===== config.mk =====
export PLATFORM = ihp-sg13g2
export DESIGN_NAME = reaction_round_ctrl_flat
export DESIGN_NICKNAME = d
export VERILOG_FILES = /design/src/rtl/reaction_round_ctrl_pkg.sv /design/src/rtl/reaction_round_ctrl_if.sv /design/src/rtl/reaction_round_ctrl_ms_tick_gen.sv /design/src/rtl/reaction_round_ctrl.sv /design/src/flat_wrapper.sv
export SDC_FILE = /design/constraint.sdc
export NUM_CORES = 1
export LEC_CHECK = 0
export BUFFER_PORTS_ARGS = -buffer_cell sg13g2_buf_2
export CAP_MARGIN = 20
export CORE_MARGIN = 20
export CORE_UTILIZATION = 62
export DETAILED_ROUTE_END_ITERATION = 16
export MAX_ROUTING_LAYER = Metal4
export PLACE_DENSITY = 0.93
export SYNTH_ARGS = -nofsm -noshare
export SYNTH_HDL_FRONTEND = slang
export SYNTH_SLANG_ARGS = --single-unit
export TNS_END_PERCENT = 20

===== constraint.sdc =====
create_clock -name iCLK -period 3.5 [get_ports iCLK]
set_clock_uncertainty 0.2 [all_clocks]
set_input_delay 0.525 -clock iCLK [delete_from_list [all_inputs] [get_ports iCLK]]
set_output_delay 0.525 -clock iCLK [all_outputs]
set_load 0.005 [all_outputs]

===== src/rtl/reaction_round_ctrl_pkg.sv =====
// reaction_pkg: shared types and constants for the reaction-game round sequencer.
//   RESULT_W  : width of all millisecond quantities (result, best, ms counter)
//   SIM_TICK  : clocks per ms tick when SIM_MODE=1
//   BEST_INIT : "no best yet" value held in oBEST_MS after reset
//   state_t   : round sequencer states IDLE -> ARM -> WAIT -> GO -> DONE
package reaction_pkg;

  localparam int unsigned RESULT_W = 14;
  localparam int unsigned SIM_TICK = 10;

  typedef logic [RESULT_W-1:0] ms_t;

  localparam ms_t BEST_INIT = '1;

  typedef enum logic [2:0] {
    ST_IDLE,
    ST_ARM,
    ST_WAIT,
    ST_GO,
    ST_DONE
  } state_t;

endpackage


===== src/rtl/reaction_round_ctrl_if.sv =====
// reaction_round_ctrl_if: button/delay-block/display signals of the round sequencer.
//   slave  : sequencer side (takes iSTART, iREACT, iDELAY_DONE; drives all o* signals)
//   master : environment side (buttons, delay block, display)
interface reaction_round_ctrl_if;
  import reaction_pkg::*;

  logic iSTART;
  logic iREACT;
  logic iDELAY_DONE;
  logic oDELAY_EN;
  logic oDELAY_RST;
  logic oLED;
  logic oBUSY;
  ms_t  oRESULT_MS;
  logic oRESULT_VALID;
  logic oFALSE_START;
  logic oTIMEOUT;
  ms_t  oBEST_MS;

  modport slave (
    input  iSTART, iREACT, iDELAY_DONE,
    output oDELAY_EN, oDELAY_RST, oLED, oBUSY, oRESULT_MS,
           oRESULT_VALID, oFALSE_START, oTIMEOUT, oBEST_MS
  );

  modport master (
    output iSTART, iREACT, iDELAY_DONE,
    input  oDELAY_EN, oDELAY_RST, oLED, oBUSY, oRESULT_MS,
           oRESULT_VALID, oFALSE_START, oTIMEOUT, oBEST_MS
  );
endinterface


===== src/rtl/reaction_round_ctrl_ms_tick_gen.sv =====
// ms_tick_gen: clock prescaler producing a one-cycle tick every DIV clocks.
//   iCLK  : system clock
//   iRST  : asynchronous active-high reset (counter to 0)
//   iCLR  : synchronous clear; holds the counter at 0 and suppresses the tick
//   oTICK : high on the terminal-count cycle (count == DIV-1)
module ms_tick_gen #(
  parameter int unsigned DIV = 10
) (
  input  logic iCLK,
  input  logic iRST,
  input  logic iCLR,
  output logic oTICK
);
  localparam int unsigned CW = (DIV > 1) ? $clog2(DIV) : 1;
  localparam logic [CW-1:0] TERM = CW'(DIV - 1);

  logic [CW-1:0] r_cnt;
  logic          w_term;

  assign w_term = (r_cnt == TERM);
  assign oTICK  = w_term && !iCLR;

  always_ff @(posedge iCLK or posedge iRST) begin
    if (iRST) begin
      r_cnt <= '0;
    end else if (iCLR || w_term) begin
      r_cnt <= '0;
    end else begin
      r_cnt <= r_cnt + CW'(1);
    end
  end
endmodule


===== src/rtl/reaction_round_ctrl.sv =====
// reaction_round_ctrl: round sequencer for the reaction game.
// Arms the random-delay block on a start press, lights GO when the delay
// completes, then measures the reaction time in whole ms. Early presses
// abort the round (false start); no press within TIMEOUT_MS ends it with
// a saturated result and the timeout flag.
//   iCLK, iRST : clock, asynchronous active-high reset
//   bus.iSTART, bus.iREACT   : one-cycle button pulses
//   bus.iDELAY_DONE          : random delay elapsed
//   bus.oDELAY_EN/oDELAY_RST : one-cycle arm / abort pulses to the delay block
//   bus.oLED                 : GO stimulus
//   bus.oBUSY                : round in progress
//   bus.oRESULT_MS/VALID     : reaction time, one-cycle valid at round end
//   bus.oFALSE_START/TIMEOUT : sticky outcome flags, cleared on ARM
//   bus.oBEST_MS             : best valid result since reset
// Optional feature macro: REACTION_BEST_SCORE_EN (best-score register;
// when undefined oBEST_MS is tied to all ones).
// TIMEOUT_MS must not exceed 16383.
module reaction_round_ctrl
  import reaction_pkg::*;
#(
  parameter int unsigned SIM_MODE   = 0,
  parameter int unsigned TICK_DIV   = 50_000,
  parameter int unsigned TIMEOUT_MS = 999
) (
  input  logic                  iCLK,
  input  logic                  iRST,
  reaction_round_ctrl_if.slave  bus
);
  localparam int unsigned DIV       = (SIM_MODE != 0) ? SIM_TICK : TICK_DIV;
  localparam ms_t         TIMEOUT_V = ms_t'(TIMEOUT_MS);

  state_t r_state;
  ms_t    r_ms;
  ms_t    r_result;
  logic   r_delay_en;
  logic   r_delay_rst;
  logic   r_led;
  logic   r_busy;
  logic   r_valid;
  logic   r_false_start;
  logic   r_timeout;
  logic   w_tick;
  logic   w_clr;

  // Prescaler is held cleared outside GO, so the first GO cycle starts at 0.
  assign w_clr = (r_state != ST_GO);

  ms_tick_gen #(.DIV(DIV)) u_tick (
    .iCLK  (iCLK),
    .iRST  (iRST),
    .iCLR  (w_clr),
    .oTICK (w_tick)
  );

`ifdef REACTION_BEST_SCORE_EN
  ms_t r_best;
  assign bus.oBEST_MS = r_best;
`else
  assign bus.oBEST_MS = BEST_INIT;
`endif

  always_ff @(posedge iCLK or posedge iRST) begin
    if (iRST) begin
      r_state       <= ST_IDLE;
      r_ms          <= '0;
      r_result      <= '0;
      r_delay_en    <= 1'b0;
      r_delay_rst   <= 1'b0;
      r_led         <= 1'b0;
      r_busy        <= 1'b0;
      r_valid       <= 1'b0;
      r_false_start <= 1'b0;
      r_timeout     <= 1'b0;
`ifdef REACTION_BEST_SCORE_EN
      r_best        <= BEST_INIT;
`endif
    end else begin
      r_delay_en  <= 1'b0;
      r_delay_rst <= 1'b0;
      r_valid     <= 1'b0;
      case (r_state)
        ST_IDLE: begin
          if (bus.iSTART) begin
            r_state       <= ST_ARM;
            r_delay_en    <= 1'b1;
            r_busy        <= 1'b1;
            r_result      <= '0;
            r_false_start <= 1'b0;
            r_timeout     <= 1'b0;
          end
        end
        ST_ARM: begin
          r_state <= ST_WAIT;
        end
        ST_WAIT: begin
          // A press in the same cycle as delay done still counts as early.
          if (bus.iREACT) begin
            r_state       <= ST_DONE;
            r_false_start <= 1'b1;
            r_delay_rst   <= 1'b1;
            r_valid       <= 1'b1;
            r_result      <= '0;
          end else if (bus.iDELAY_DONE) begin
            r_state <= ST_GO;
            r_led   <= 1'b1;
            r_ms    <= '0;
          end
        end
        ST_GO: begin
          if (w_tick && (r_ms != TIMEOUT_V)) begin
            r_ms <= r_ms + ms_t'(1);
          end
          // Press wins over timeout when both land on the same cycle.
          if (bus.iREACT) begin
            r_state  <= ST_DONE;
            r_led    <= 1'b0;
            r_valid  <= 1'b1;
            r_result <= r_ms;
          end else if (r_ms == TIMEOUT_V) begin
            r_state   <= ST_DONE;
            r_led     <= 1'b0;
            r_valid   <= 1'b1;
            r_timeout <= 1'b1;
            r_result  <= TIMEOUT_V;
          end
        end
        ST_DONE: begin
          r_state <= ST_IDLE;
          r_busy  <= 1'b0;
`ifdef REACTION_BEST_SCORE_EN
          if (!r_false_start && !r_timeout && (r_result < r_best)) begin
            r_best <= r_result;
          end
`endif
        end
        default: begin
          r_state <= ST_IDLE;
          r_busy  <= 1'b0;
          r_led   <= 1'b0;
        end
      endcase
    end
  end

  assign bus.oDELAY_EN     = r_delay_en;
  assign bus.oDELAY_RST    = r_delay_rst;
  assign bus.oLED          = r_led;
  assign bus.oBUSY         = r_busy;
  assign bus.oRESULT_MS    = r_result;
  assign bus.oRESULT_VALID = r_valid;
  assign bus.oFALSE_START  = r_false_start;
  assign bus.oTIMEOUT      = r_timeout;
endmodule


===== src/flat_wrapper.sv =====
// flat-port wrapper written by rule: the top's interface ports become plain ports
module reaction_round_ctrl_flat import reaction_pkg::*;
#(
  parameter int unsigned SIM_MODE   = 0,
  parameter int unsigned TICK_DIV   = 50_000,
  parameter int unsigned TIMEOUT_MS = 999
)
  (iCLK, iRST, bus_iSTART, bus_iREACT, bus_iDELAY_DONE, bus_oDELAY_EN, bus_oDELAY_RST, bus_oLED, bus_oBUSY, bus_oRESULT_MS, bus_oRESULT_VALID, bus_oFALSE_START, bus_oTIMEOUT, bus_oBEST_MS);
  reaction_round_ctrl_if bus_i ();
  input  logic iCLK;
  input  logic iRST;
  input wire logic [$bits(bus_i.iSTART)-1:0] bus_iSTART;
  input wire logic [$bits(bus_i.iREACT)-1:0] bus_iREACT;
  input wire logic [$bits(bus_i.iDELAY_DONE)-1:0] bus_iDELAY_DONE;
  output wire logic [$bits(bus_i.oDELAY_EN)-1:0] bus_oDELAY_EN;
  output wire logic [$bits(bus_i.oDELAY_RST)-1:0] bus_oDELAY_RST;
  output wire logic [$bits(bus_i.oLED)-1:0] bus_oLED;
  output wire logic [$bits(bus_i.oBUSY)-1:0] bus_oBUSY;
  output wire logic [$bits(bus_i.oRESULT_MS)-1:0] bus_oRESULT_MS;
  output wire logic [$bits(bus_i.oRESULT_VALID)-1:0] bus_oRESULT_VALID;
  output wire logic [$bits(bus_i.oFALSE_START)-1:0] bus_oFALSE_START;
  output wire logic [$bits(bus_i.oTIMEOUT)-1:0] bus_oTIMEOUT;
  output wire logic [$bits(bus_i.oBEST_MS)-1:0] bus_oBEST_MS;
  assign bus_i.iSTART = bus_iSTART;
  assign bus_i.iREACT = bus_iREACT;
  assign bus_i.iDELAY_DONE = bus_iDELAY_DONE;
  assign bus_oDELAY_EN = bus_i.oDELAY_EN;
  assign bus_oDELAY_RST = bus_i.oDELAY_RST;
  assign bus_oLED = bus_i.oLED;
  assign bus_oBUSY = bus_i.oBUSY;
  assign bus_oRESULT_MS = bus_i.oRESULT_MS;
  assign bus_oRESULT_VALID = bus_i.oRESULT_VALID;
  assign bus_oFALSE_START = bus_i.oFALSE_START;
  assign bus_oTIMEOUT = bus_i.oTIMEOUT;
  assign bus_oBEST_MS = bus_i.oBEST_MS;
  reaction_round_ctrl #(.SIM_MODE(SIM_MODE), .TICK_DIV(TICK_DIV), .TIMEOUT_MS(TIMEOUT_MS)) u_core (.iCLK(iCLK), .iRST(iRST), .bus(bus_i));
endmodule

==> results of run 1 <==
-- final timing paths --
path | startpoint | endpoint | slack (ps) | depth (start not counted)
max in group asynchronous | iRST | u_core.bus.oRESULT_MS[2]$_DFFE_PP0P_ | 1960 | 5
worst min-delay path | u_core.bus.oFALSE_START$_DFFE_PP0P_ | u_core.bus.oFALSE_START$_DFFE_PP0P_ | 120 | 1
min in group asynchronous | iRST | u_core.u_tick.r_cnt[3]$_DFF_PP0_ | 450 | 2
worst min register to register | u_core.bus.oFALSE_START$_DFFE_PP0P_ | u_core.bus.oFALSE_START$_DFFE_PP0P_ | 120 | 1
worst max-delay path | u_core.u_tick.r_cnt[0]$_DFF_PP0_ | u_core.r_ms[5]$_DFFE_PP0P_ | 1540 | 6
worst max register to register | u_core.u_tick.r_cnt[0]$_DFF_PP0_ | u_core.r_ms[5]$_DFFE_PP0P_ | 1540 | 6
-- per-layer routing --
layer	part of all wire (%)	vias to the layer above	track usage [%]
Metal5	0	-	-
Metal4	3.6	0	0.144
Metal3	41	38	9.71
Metal2	56	865	19.0
Metal1	-	1060	-
-- layout by cell type, fill, tap and decap left out, types with 3 or more instances in the layout --
master / Yosys / layout
nand2b_1: 3 / 3
buf_4: 4 / 9
and3_1: 4 / 4
xor2_1: 7 / 7
o21ai_1: 19 / 19
nand4_1: 7 / 7
inv_1: 24 / 26
mux2_1: 14 / 14
and2_1: 6 / 6
nand3b_1: 4 / 4
buf_1: 18 / 18
or2_1: 3 / 3
or3_1: 3 / 3
tiehi: 1 / 14
nor2_1: 32 / 32
dfrbpq_1: 54 / 54
a21o_1: 6 / 6
nand3_1: 11 / 11
nor3_1: 5 / 5
xnor2_1: 8 / 8
buf_2: 2 / 25
nand2_1: 19 / 19
nor4_1: 3 / 3
a21oi_1: 15 / 15
-- metrics by stage --
stage	cells	util, %	hold slack [ps]	worst slack, ps
after floorplan	302	-	72.0	1620
after global placement	319	69.6	88.4	1700
after detailed placement	319	69.6	106	1590
after CTS	330	71.6	118	1570
after global routing	330	71.6	127	1340
final	330	71.6	117	1540
-- worst max-delay path: stages (launching register included) --
cell and delay (ps):
dfrbpq_1 240, nand4_1 370, nor4_2 240, nand3_1 240
buf_1 200, nor3_1 170, mux2_1 200
-- kinds of logic after synthesis --
kind of cell / count (synthesis) / share of synthesized area [%]
AND/OR/NAND/NOR: 114 / 21.5
flip-flops: 54 / 53.2
buffers and inverters: 50 / 7.73
AO/OA/AOI/OAI: 41 / 7.95
XOR/XNOR: 15 / 4.38
multiplexers: 14 / 5.11
other: 1 / 0.146
-- sequential cells by signal, summed over array words and instances (netlist names) --
name	cells
u_core.bus.oDELAY_RST	1
u_core.r_state	3
u_core.u_tick.r_cnt	16
u_core.bus.oRESULT_MS	14
u_core.r_ms	14
u_core.bus.oFALSE_START	1
u_core.bus.oRESULT_VALID	1
u_core.bus.oTIMEOUT	1
u_core.bus.oBUSY	1
u_core.bus.oDELAY_EN	1
u_core.bus.oLED	1
-- where the power goes --
part	internal, mW	switching (mW)	total [mW]
Clock	0.0966	0.123	0.219
Sequential	1.04	0.0767	1.12
Combinational	0.158	0.168	0.325
-- synth_stat cells (all sizes together) --
cell     n  share of area, %
a21o     6               1.5
and3     4               1.0
buf     26               5.1
mux2    14               5.1
and4     1              0.29
tiehi    1              0.15
inv     24               2.6
dfrbpq  54                53
a22oi    1              0.22
nor2    33               4.9
or3      5               1.3
or2      4              0.77
xnor2    8               2.3
nor3     6               1.2
nand2   20               3.0
nand3b   4               1.0
nor4     5               1.5
o21ai   19               3.5
nand3   11               2.0
and2     6               1.1
nand4    7               1.5
a21oi   15               2.7
xor2     7               2.0
or4      2              0.58
nor2b    3              0.62
nand2b   3              0.55
-- layout make-up --
type                            instances  area, um2  share of cell area (%)
Clock inverter                          2       10.9                   0.205
Tie cell                               14        102                    1.91
Multi-Input combinational cell        184       1940                    36.4
Sequential cell                        54       2650                    49.8
Timing Repair Buffer                   43        357                    6.73
Inverter                               24        131                    2.46
Clock buffer                            9        131                    2.46
==> results.json, run 1 <==
{
  "power_leakage_nw": 160,
  "total_power_mw": 1.66,
  "numPortBuffers": 25,
  "fin_setup_tns_ps": 0,
  "wl_per_cell_um": 24.1,
  "first_global_vias": 2009,
  "clk_pin_slew_ps": 50,
  "yosysSeqAreaShare_pct": 53.2,
  "drt_wl_total_mm": 7.96,
  "grt_max_degree": 9,
  "row_count": 22,
  "fin_crit_ps": 1960,
  "drc": 0,
  "place.gp.congestion": 0.620,
  "cts_tree": "built",
  "num_vias": 1963,
  "syn_area_per_cell_um2": 17.2,
  "die_h_um": 130,
  "syn_area_um2": 4970,
  "wl_metal2_mm": 4.44,
  "clock-root-buffer": "buf_4",
  "ctsResizeCount": 0,
  "crit_type": "reg2reg",
  "grt_use_total_pct": 9.62,
  "timing.max_slew.rel_slack_pct": 82.4,
  "coreArea_um2": 7420,
  "worst_ep_arrival_time_ps": 1870,
  "rsz0062_at_grt": "false",
  "io_pins": 40,
  "layout-drive-gt1-share_pct": 13.0,
  "tapCellCount": 0,
  "outcome": "finished, final reports clean",
  "dieArea_um2": 16800,
  "n_fill_cell": 315,
  "vias_per_cell": 5.95,
  "wl_metal4_um": 283,
  "start_kind": "flip-flop",
  "hp-class": "reg2reg",
  "drv_fanout": 0,
  "grt_pass1_wl_mm": 12.8,
  "dp_hpwl_mm": 6.18,
  "clock_path_buffers": 2,
  "synthesis.instances": 289,
  "drt-initial-drc-count": 138,
  "grt_overflow_total": 0,
  "ant_nets": 0,
  "grt_antenna_before_repair": 0,
  "max_slew.worst_pin.slew_ps": 442,
  "first_pass_iters": 4,
  "fin_crit_sh_pct": 56.0,
  "end_kind": "flip-flop",
  "ys_ff_latch": 54,
  "die_w_um": 130,
  "finalMaxSlewViolations": 0,
  "required_ps": 3410,
  "power_density_nw_per_um2": 312,
  "maxCapViolCount": 0,
  "postCtsSetupBuffers": 0,
  "finalNetCount": 335,
  "yosysWarnings": 1,
  "clock-sinks": 54,
  "cts_made_buffers": 9,
  "diodes": 0,
  "routed-wl-metal3_mm": 3.24,
  "ir_drop_mv": 2.49,
  "area_delta_synth_final_pct": 6.82,
  "hold_violations": 0,
  "fin_area_um2": 5310,
  "clk_latency_ps": 230,
  "max_freq_mhz": 510,
  "cts_max_level": 3,
  "synth.distinct_cells": 36,
  "ctsHoldBuffers": 0,
  "initial_core_util_pct": 67.0,
  "cp_max_fo": 8,
  "postPlaceCellArea_um2": 5170,
  "setup_violations": 0
}
No activity file was read; power rests on OpenSTA's default activity.
==> run 2: changes to the inputs <==
--- a/config.mk
+++ b/config.mk
@@ -8,10 +8,10 @@
 export BUFFER_PORTS_ARGS = -buffer_cell sg13g2_buf_2
 export CAP_MARGIN = 20
 export CORE_MARGIN = 20
-export CORE_UTILIZATION = 62
+export CORE_UTILIZATION = 52
 export DETAILED_ROUTE_END_ITERATION = 16
 export MAX_ROUTING_LAYER = Metal4
-export PLACE_DENSITY = 0.93
+export PLACE_DENSITY = 0.84
 export SYNTH_ARGS = -nofsm -noshare
 export SYNTH_HDL_FRONTEND = slang
 export SYNTH_SLANG_ARGS = --single-unit
==> constraint.sdc (replaced) <==
create_clock -name iCLK -period 1.8 [get_ports iCLK]
set_clock_uncertainty 0.2 [all_clocks]
set_input_delay 0.27 -clock iCLK [delete_from_list [all_inputs] [get_ports iCLK]]
set_output_delay 0.27 -clock iCLK [all_outputs]
set_load 0.005 [all_outputs]
==> run 2 against run 1 <==
Core utilization is 13 points lower. Die area increased by 13%. Combinational power rose by 99%. Wire length increased by 0.82%. Global-route usage decreased by 1.4 points. Count of clock-buffer cells in the layout did not move.
==> results.json, run 2 (synthesis gave the netlist of run 1 again) <==
{
  "ctsResizeCount": 0,
  "finalNetCount": 345,
  "io_pins": 40,
  "dp_slack_ps": 163,
  "fin_area_um2": 5400,
  "ir_drop_mv": 3.32,
  "first_pass_iters": 4,
  "timing.max_slew.rel_slack_pct": 86.1,
  "area_delta_synth_final_pct": 8.65,
  "critical_path.slowest_cell": "and4_1",
  "dpl.cell_count": 329,
  "dp_hpwl_mm": 6.20,
  "die_h_um": 138,
  "total_power_mw": 3.25,
  "slowest_delay_ps": 270,
  "end_kind": "flip-flop",
  "regMostFlops": "u_core.u_tick.r_cnt",
  "clk_latency_ps": 230,
  "layout-drive-gt1-share_pct": 13.2,
  "fin_crit_ps": 1660,
  "setup_violations": 0,
  "largest_reg_flops": 16,
  "worst_ep_arrival_time_ps": 1570,
  "clock-root-buffer": "buf_4",
  "hp-class": "in2reg",
  "grt_pass1_wl_mm": 12.8,
  "clk_pin_slew_ps": 50,
  "drc": 0,
  "wl_per_cell_um": 23.6,
  "crit_type": "reg2reg",
  "cts_tree": "built",
  "grt_max_degree": 9,
  "dieArea_um2": 19000,
  "grt_antenna_before_repair": 0,
  "tapCellCount": 0,
  "cts_max_level": 3,
  "numPortBuffers": 25,
  "finalNonFillerCells": 340,
  "num_vias": 2057,
  "postCtsSetupBuffers": 0,
  "drt-initial-drc-count": 98,
  "grt_overflow_total": 0,
  "first_global_vias": 2158,
  "fin_crit_sh_pct": 92.1,
  "power_density_nw_per_um2": 601,
  "cts_made_buffers": 9,
  "hold_slack_ps": 34.6,
  "path_cells": "inv_1 > nor4_1 > and4_1 > a21o_1 > buf_2 > buf_1 > o21ai_1",
  "drt_wl_total_mm": 8.03,
  "ant_nets": 0,
  "die_w_um": 138,
  "initial_core_util_pct": 54.0,
  "rsz0062_at_grt": "false",
  "clock_path_buffers": 2,
  "n_fill_cell": 482,
  "coreArea_um2": 9210,
  "clock-sinks": 54,
  "drv_fanout": 0,
  "postPlaceCellArea_um2": 5260,
  "power_leakage_nw": 263,
  "final_util_pct": 58.7,
  "grt_use_total_pct": 8.24,
  "required_ps": 1720,
  "diodes": 0,
  "start_kind": "flip-flop",
  "finalWorstSetupSlack_ps": 142,
  "max_freq_mhz": 603,
  "ctsHoldBuffers": 0,
  "maxCapViolCount": 0,
  "cp_max_fo": 7,
  "row_count": 25,
  "finalMaxSlewViolations": 0,
  "place.gp.congestion": 0.618,
  "outcome": "finished, final reports clean",
  "fin_setup_tns_ps": 0,
  "final_cell_mix": "dfrbpq_1, nor2_1, inv_1, buf_2, buf_1",
  "max_slew.worst_pin.slew_ps": 348,
  "final_common_cell": "dfrbpq_1",
  "hold_violations": 0,
  "vias_per_cell": 6.05
}
==> run 2: where the power goes <==
part           internal [mW]  switching, mW  total (mW)
logic                  0.318          0.329       0.647
registers               2.02          0.149        2.17
clock network          0.188          0.244       0.431
==> run 2: critical path: cells and delay by family (launching register included) <==
kind | cells | cell delay, ps
AOI/OAI and AO/OA | 2 | 300
buffers and inverters | 3 | 400
DFF | 1 | 220
and+or+nand+nor | 2 | 420
==> run 2: worst paths after layout <==
check	startpoint	to	slack [ps]	cells past startpoint
max	u_core.r_ms[5]$_DFFE_PP0P_	u_core.bus.oRESULT_MS[12]$_DFFE_PP0P_	140	7
min	bus_iREACT	u_core.bus.oDELAY_RST$_DFF_PP0_	30	2
max reg2reg	u_core.r_ms[5]$_DFFE_PP0P_	u_core.bus.oRESULT_MS[12]$_DFFE_PP0P_	140	7
min reg2reg	u_core.bus.oRESULT_MS[13]$_DFFE_PP0P_	u_core.bus.oRESULT_MS[13]$_DFFE_PP0P_	100	2
max in group asynchronous	iRST	u_core.bus.oRESULT_MS[4]$_DFFE_PP0P_	830	4
min in group asynchronous	iRST	u_core.r_state[2]$_DFFE_PP0P_	200	2
==> run 2: per-layer routing <==
layer | routed length (um) | vias to the layer above | global-route usage [%]
Metal4 | 410 | 0 | 0.270
Metal2 | 3930 | 919 | 14.6
Metal3 | 3680 | 59 | 9.48
Metal5 | 0 | - | -
Metal1 | - | 1079 | -
==> run 2: cell type report <==
class / instances / area (um2) / area share [%]
Inverter: 24 / 131 / 2.42
Tie cell: 14 / 102 / 1.88
Clock inverter: 2 / 10.9 / 0.201
Timing Repair Buffer: 53 / 448 / 8.29
Multi-Input combinational cell: 184 / 1940 / 35.8
Clock buffer: 9 / 131 / 2.42
Sequential cell: 54 / 2650 / 49.0
==> run 3: changes to the inputs <==
--- a/config.mk
+++ b/config.mk
@@ -14,5 +14,6 @@
 export PLACE_DENSITY = 0.84
 export SYNTH_ARGS = -nofsm -noshare
 export SYNTH_HDL_FRONTEND = slang
+export SYNTH_HIERARCHICAL = 1
 export SYNTH_SLANG_ARGS = --single-unit
 export TNS_END_PERCENT = 20
==> run 3 against run 2 <==
Synthesized area fell by 1.1%. Worst hold slack better by 24 ps. Non-clock buffer count increased by 1. Fmax fell by 2.0%. Count of clock-buffer cells in the layout is the same. Clock power is essentially flat. Sequential share of layout area decreased by 0.21 points. Synthesized cell count is 1.4% lower. Critical path type unchanged. Largest power group unchanged.
==> results.json, run 3 <==
{
  "maxCapViolCount": 0,
  "clock-sinks": 54,
  "synth_top_cell_area_share_pct": 53.8,
  "end_kind": "flip-flop",
  "hp-class": "in2reg",
  "start_kind": "flip-flop",
  "initial_core_util_pct": 53.7,
  "tapCellCount": 0,
  "io_pins": 40,
  "layout-drive-gt1-share_pct": 14.9,
  "path_cells": "nand2b_2 > nor2_1 > inv_1 > buf_1 > buf_1 > a21o_2 > buf_1 > nor2_1",
  "final_cell_mix": "dfrbpq_1, nor2_1, buf_2, buf_1, nor3_1",
  "finalWorstSetupSlack_ps": 108,
  "cts_max_level": 3,
  "fin_crit_sh_pct": 94.0,
  "die_w_um": 137,
  "dp_slack_ps": -6.91,
  "finalMaxSlewViolations": 0,
  "dp_hpwl_mm": 6.58,
  "ys_top_cells_by_count": "dfrbpq_1, nor2_1, nor3_1, a21o_1, buf_1",
  "worst_ep_arrival_time_ps": 1600,
  "outcome": "finished, final reports clean",
  "grt_overflow_total": 0,
  "fin_crit_ps": 1690,
  "coreArea_um2": 9160,
  "p_sw_share_pct": 20.7,
  "wl_per_cell_um": 24.8,
  "grt_antenna_before_repair": 0,
  "fin_setup_tns_ps": 0,
  "numPortBuffers": 25,
  "diodes": 0,
  "drc": 0,
  "first_global_vias": 2170,
  "max_slew.worst_pin.slew_ps": 320,
  "syn_area_um2": 4920,
  "regMostFlops": "u_core/u_tick/r_cnt",
  "vias_per_cell": 6.35,
  "hold_violations": 0,
  "synthFlopType": "dfrbpq_1",
  "syn_area_per_cell_um2": 17.3,
  "rsz0062_at_grt": "false",
  "critical_path.slowest_cell": "dfrbpq_1",
  "power_leakage_nw": 253,
  "cts_made_buffers": 9,
  "synth.area.top_cells": "dfrbpq_1, nor2_1, a21o_1, xnor2_1, nor3_1",
  "clock_path_buffers": 2,
  "finalNetCount": 347,
  "ys_ff_latch": 54,
  "setup_violations": 0,
  "die_h_um": 137,
  "synth.most_common_cell": "dfrbpq_1",
  "pwr-share-comb_pct": 15.5,
  "postPlaceCellArea_um2": 5240,
  "cp_common_cell": "buf_1",
  "yosys.area.top_type": "dfrbpq_1",
  "row_count": 25,
  "synthesis.instances": 285,
  "dieArea_um2": 18800,
  "n_fill_cell": 498,
  "cp_max_fo": 7,
  "internal_power_mw": 2.19,
  "drv_fanout": 0,
  "area_delta_synth_final_pct": 10.4,
  "synth.distinct_cells": 31,
  "fin_area_um2": 5430,
  "p_switching_mw": 0.572,
  "required_ps": 1710,
  "drt_wl_total_mm": 8.47,
  "whs_path_depth": 3,
  "drt-initial-drc-count": 168,
  "timing.max_slew.rel_slack_pct": 87.2,
  "largest_reg_flops": 16,
  "grt_use_total_pct": 8.83,
  "place.gp.congestion": 0.627,
  "yosysSeqAreaShare_pct": 53.8,
  "seqPwrFrac_pct": 68.8,
  "final_common_cell": "dfrbpq_1",
  "crit_type": "reg2reg",
  "yosysWarnings": 5,
  "grt_pass1_wl_mm": 13.6,
  "max_freq_mhz": 591,
  "clock-root-buffer": "buf_4",
  "ir_drop_mv": 3.99,
  "num_vias": 2172,
  "reg2reg_depth": 8,
  "ant_nets": 0,
  "first_pass_iters": 4,
  "grt_max_degree": 9,
  "clk_pin_slew_ps": 50,
  "rrSetupSlack_ps": 110,
  "cts_tree": "built",
  "power_density_nw_per_um2": 509,
  "clk_latency_ps": 240,
  "slowest_delay_ps": 230,
  "pwr-share-clk_pct": 15.7
}
-- run 3: cell families (layout without fill, tap and decap cells) --
family	after synthesis	in the layout	synth area share [%]
XOR/XNOR	22	22	6.49
AND/OR/NAND/NOR	130	130	24.0
other	1	14	0.148
AO/OA/AOI/OAI	39	39	8.67
multiplexers	3	3	1.11
flip-flops	54	54	53.8
buffers and inverters	36	80	5.76
-- run 3: stage by stage --
stage | hold WS (ps) | std cells | utilization (%) | total power, mW
finish | 58.6 | 342 | 59.2 | 2.76
global route | 52.4 | 342 | 59.2 | 2.87
CTS | 47.2 | 340 | 58.8 | 2.77
detailed placement | 88.4 | 329 | 57.2 | 2.34
global placement | 85.2 | 329 | 57.2 | 2.33
floorplan | 76.6 | 298 | - | 2.19
-- run 3: final timing paths --
check	startpoint	to
max	u_core/r_state[2]$_DFFE_PP0P_	u_core/u_tick/r_cnt[6]$_DFF_PP0_
min	bus_iSTART	u_core/bus.oDELAY_EN$_DFF_PP0_
max reg2reg	u_core/r_state[2]$_DFFE_PP0P_	u_core/u_tick/r_cnt[6]$_DFF_PP0_
min reg2reg	u_core/bus.oBUSY$_DFFE_PP0P_	u_core/bus.oBUSY$_DFFE_PP0P_
max in group asynchronous	iRST	u_core/bus.oBUSY$_DFFE_PP0P_
min in group asynchronous	iRST	u_core/bus.oRESULT_MS[7]$_DFFE_PP0P_
-- run 3: final cells by class --
type,count,area [um2],share of cell area [%]
Sequential cell,54,2650,48.7
Tie cell,14,102,1.87
Timing Repair Buffer,54,452,8.32
Clock buffer,9,131,2.41
Clock inverter,2,10.9,0.201
Inverter,15,81.6,1.50
Multi-Input combinational cell,194,2000,36.9
-- run 3: critical path, delay by kind of cell (launching register included) --
kind / cells / cell delay (ps)
buf+inv: 4 / 580
simple gates: 3 / 370
flops: 1 / 230
compound gates: 1 / 180
-- run 3: power by group through the flow --
| stage | combinational, mW | sequential (mW) | clock [mW] |
|---|---|---|---|
| floorplan | 0.284 | 1.90 | 0 |
| global placement | 0.411 | 1.92 | 0 |
| detailed placement | 0.421 | 1.92 | 0 |
| CTS | 0.427 | 1.90 | 0.446 |
| global route | 0.475 | 1.91 | 0.490 |
| finish | 0.427 | 1.90 | 0.433 |
-- run 3: metal layers --
metal	up-vias	wire length, um	global-route usage [%]
Metal5	-	0	-
Metal3	86	3380	8.83
Metal1	1096	-	-
Metal4	0	373	0.296
Metal2	990	4710	17.4
-- run 3: what timing repair did --
action                                  4_1_cts  5_1_grt
pin swaps                                     0        2
gates resized for setup                       1        5
cloned                                        0        0
setup buffers                                 0        2
endpoints found under the setup margin        2       13
hold buffers                                  0        0
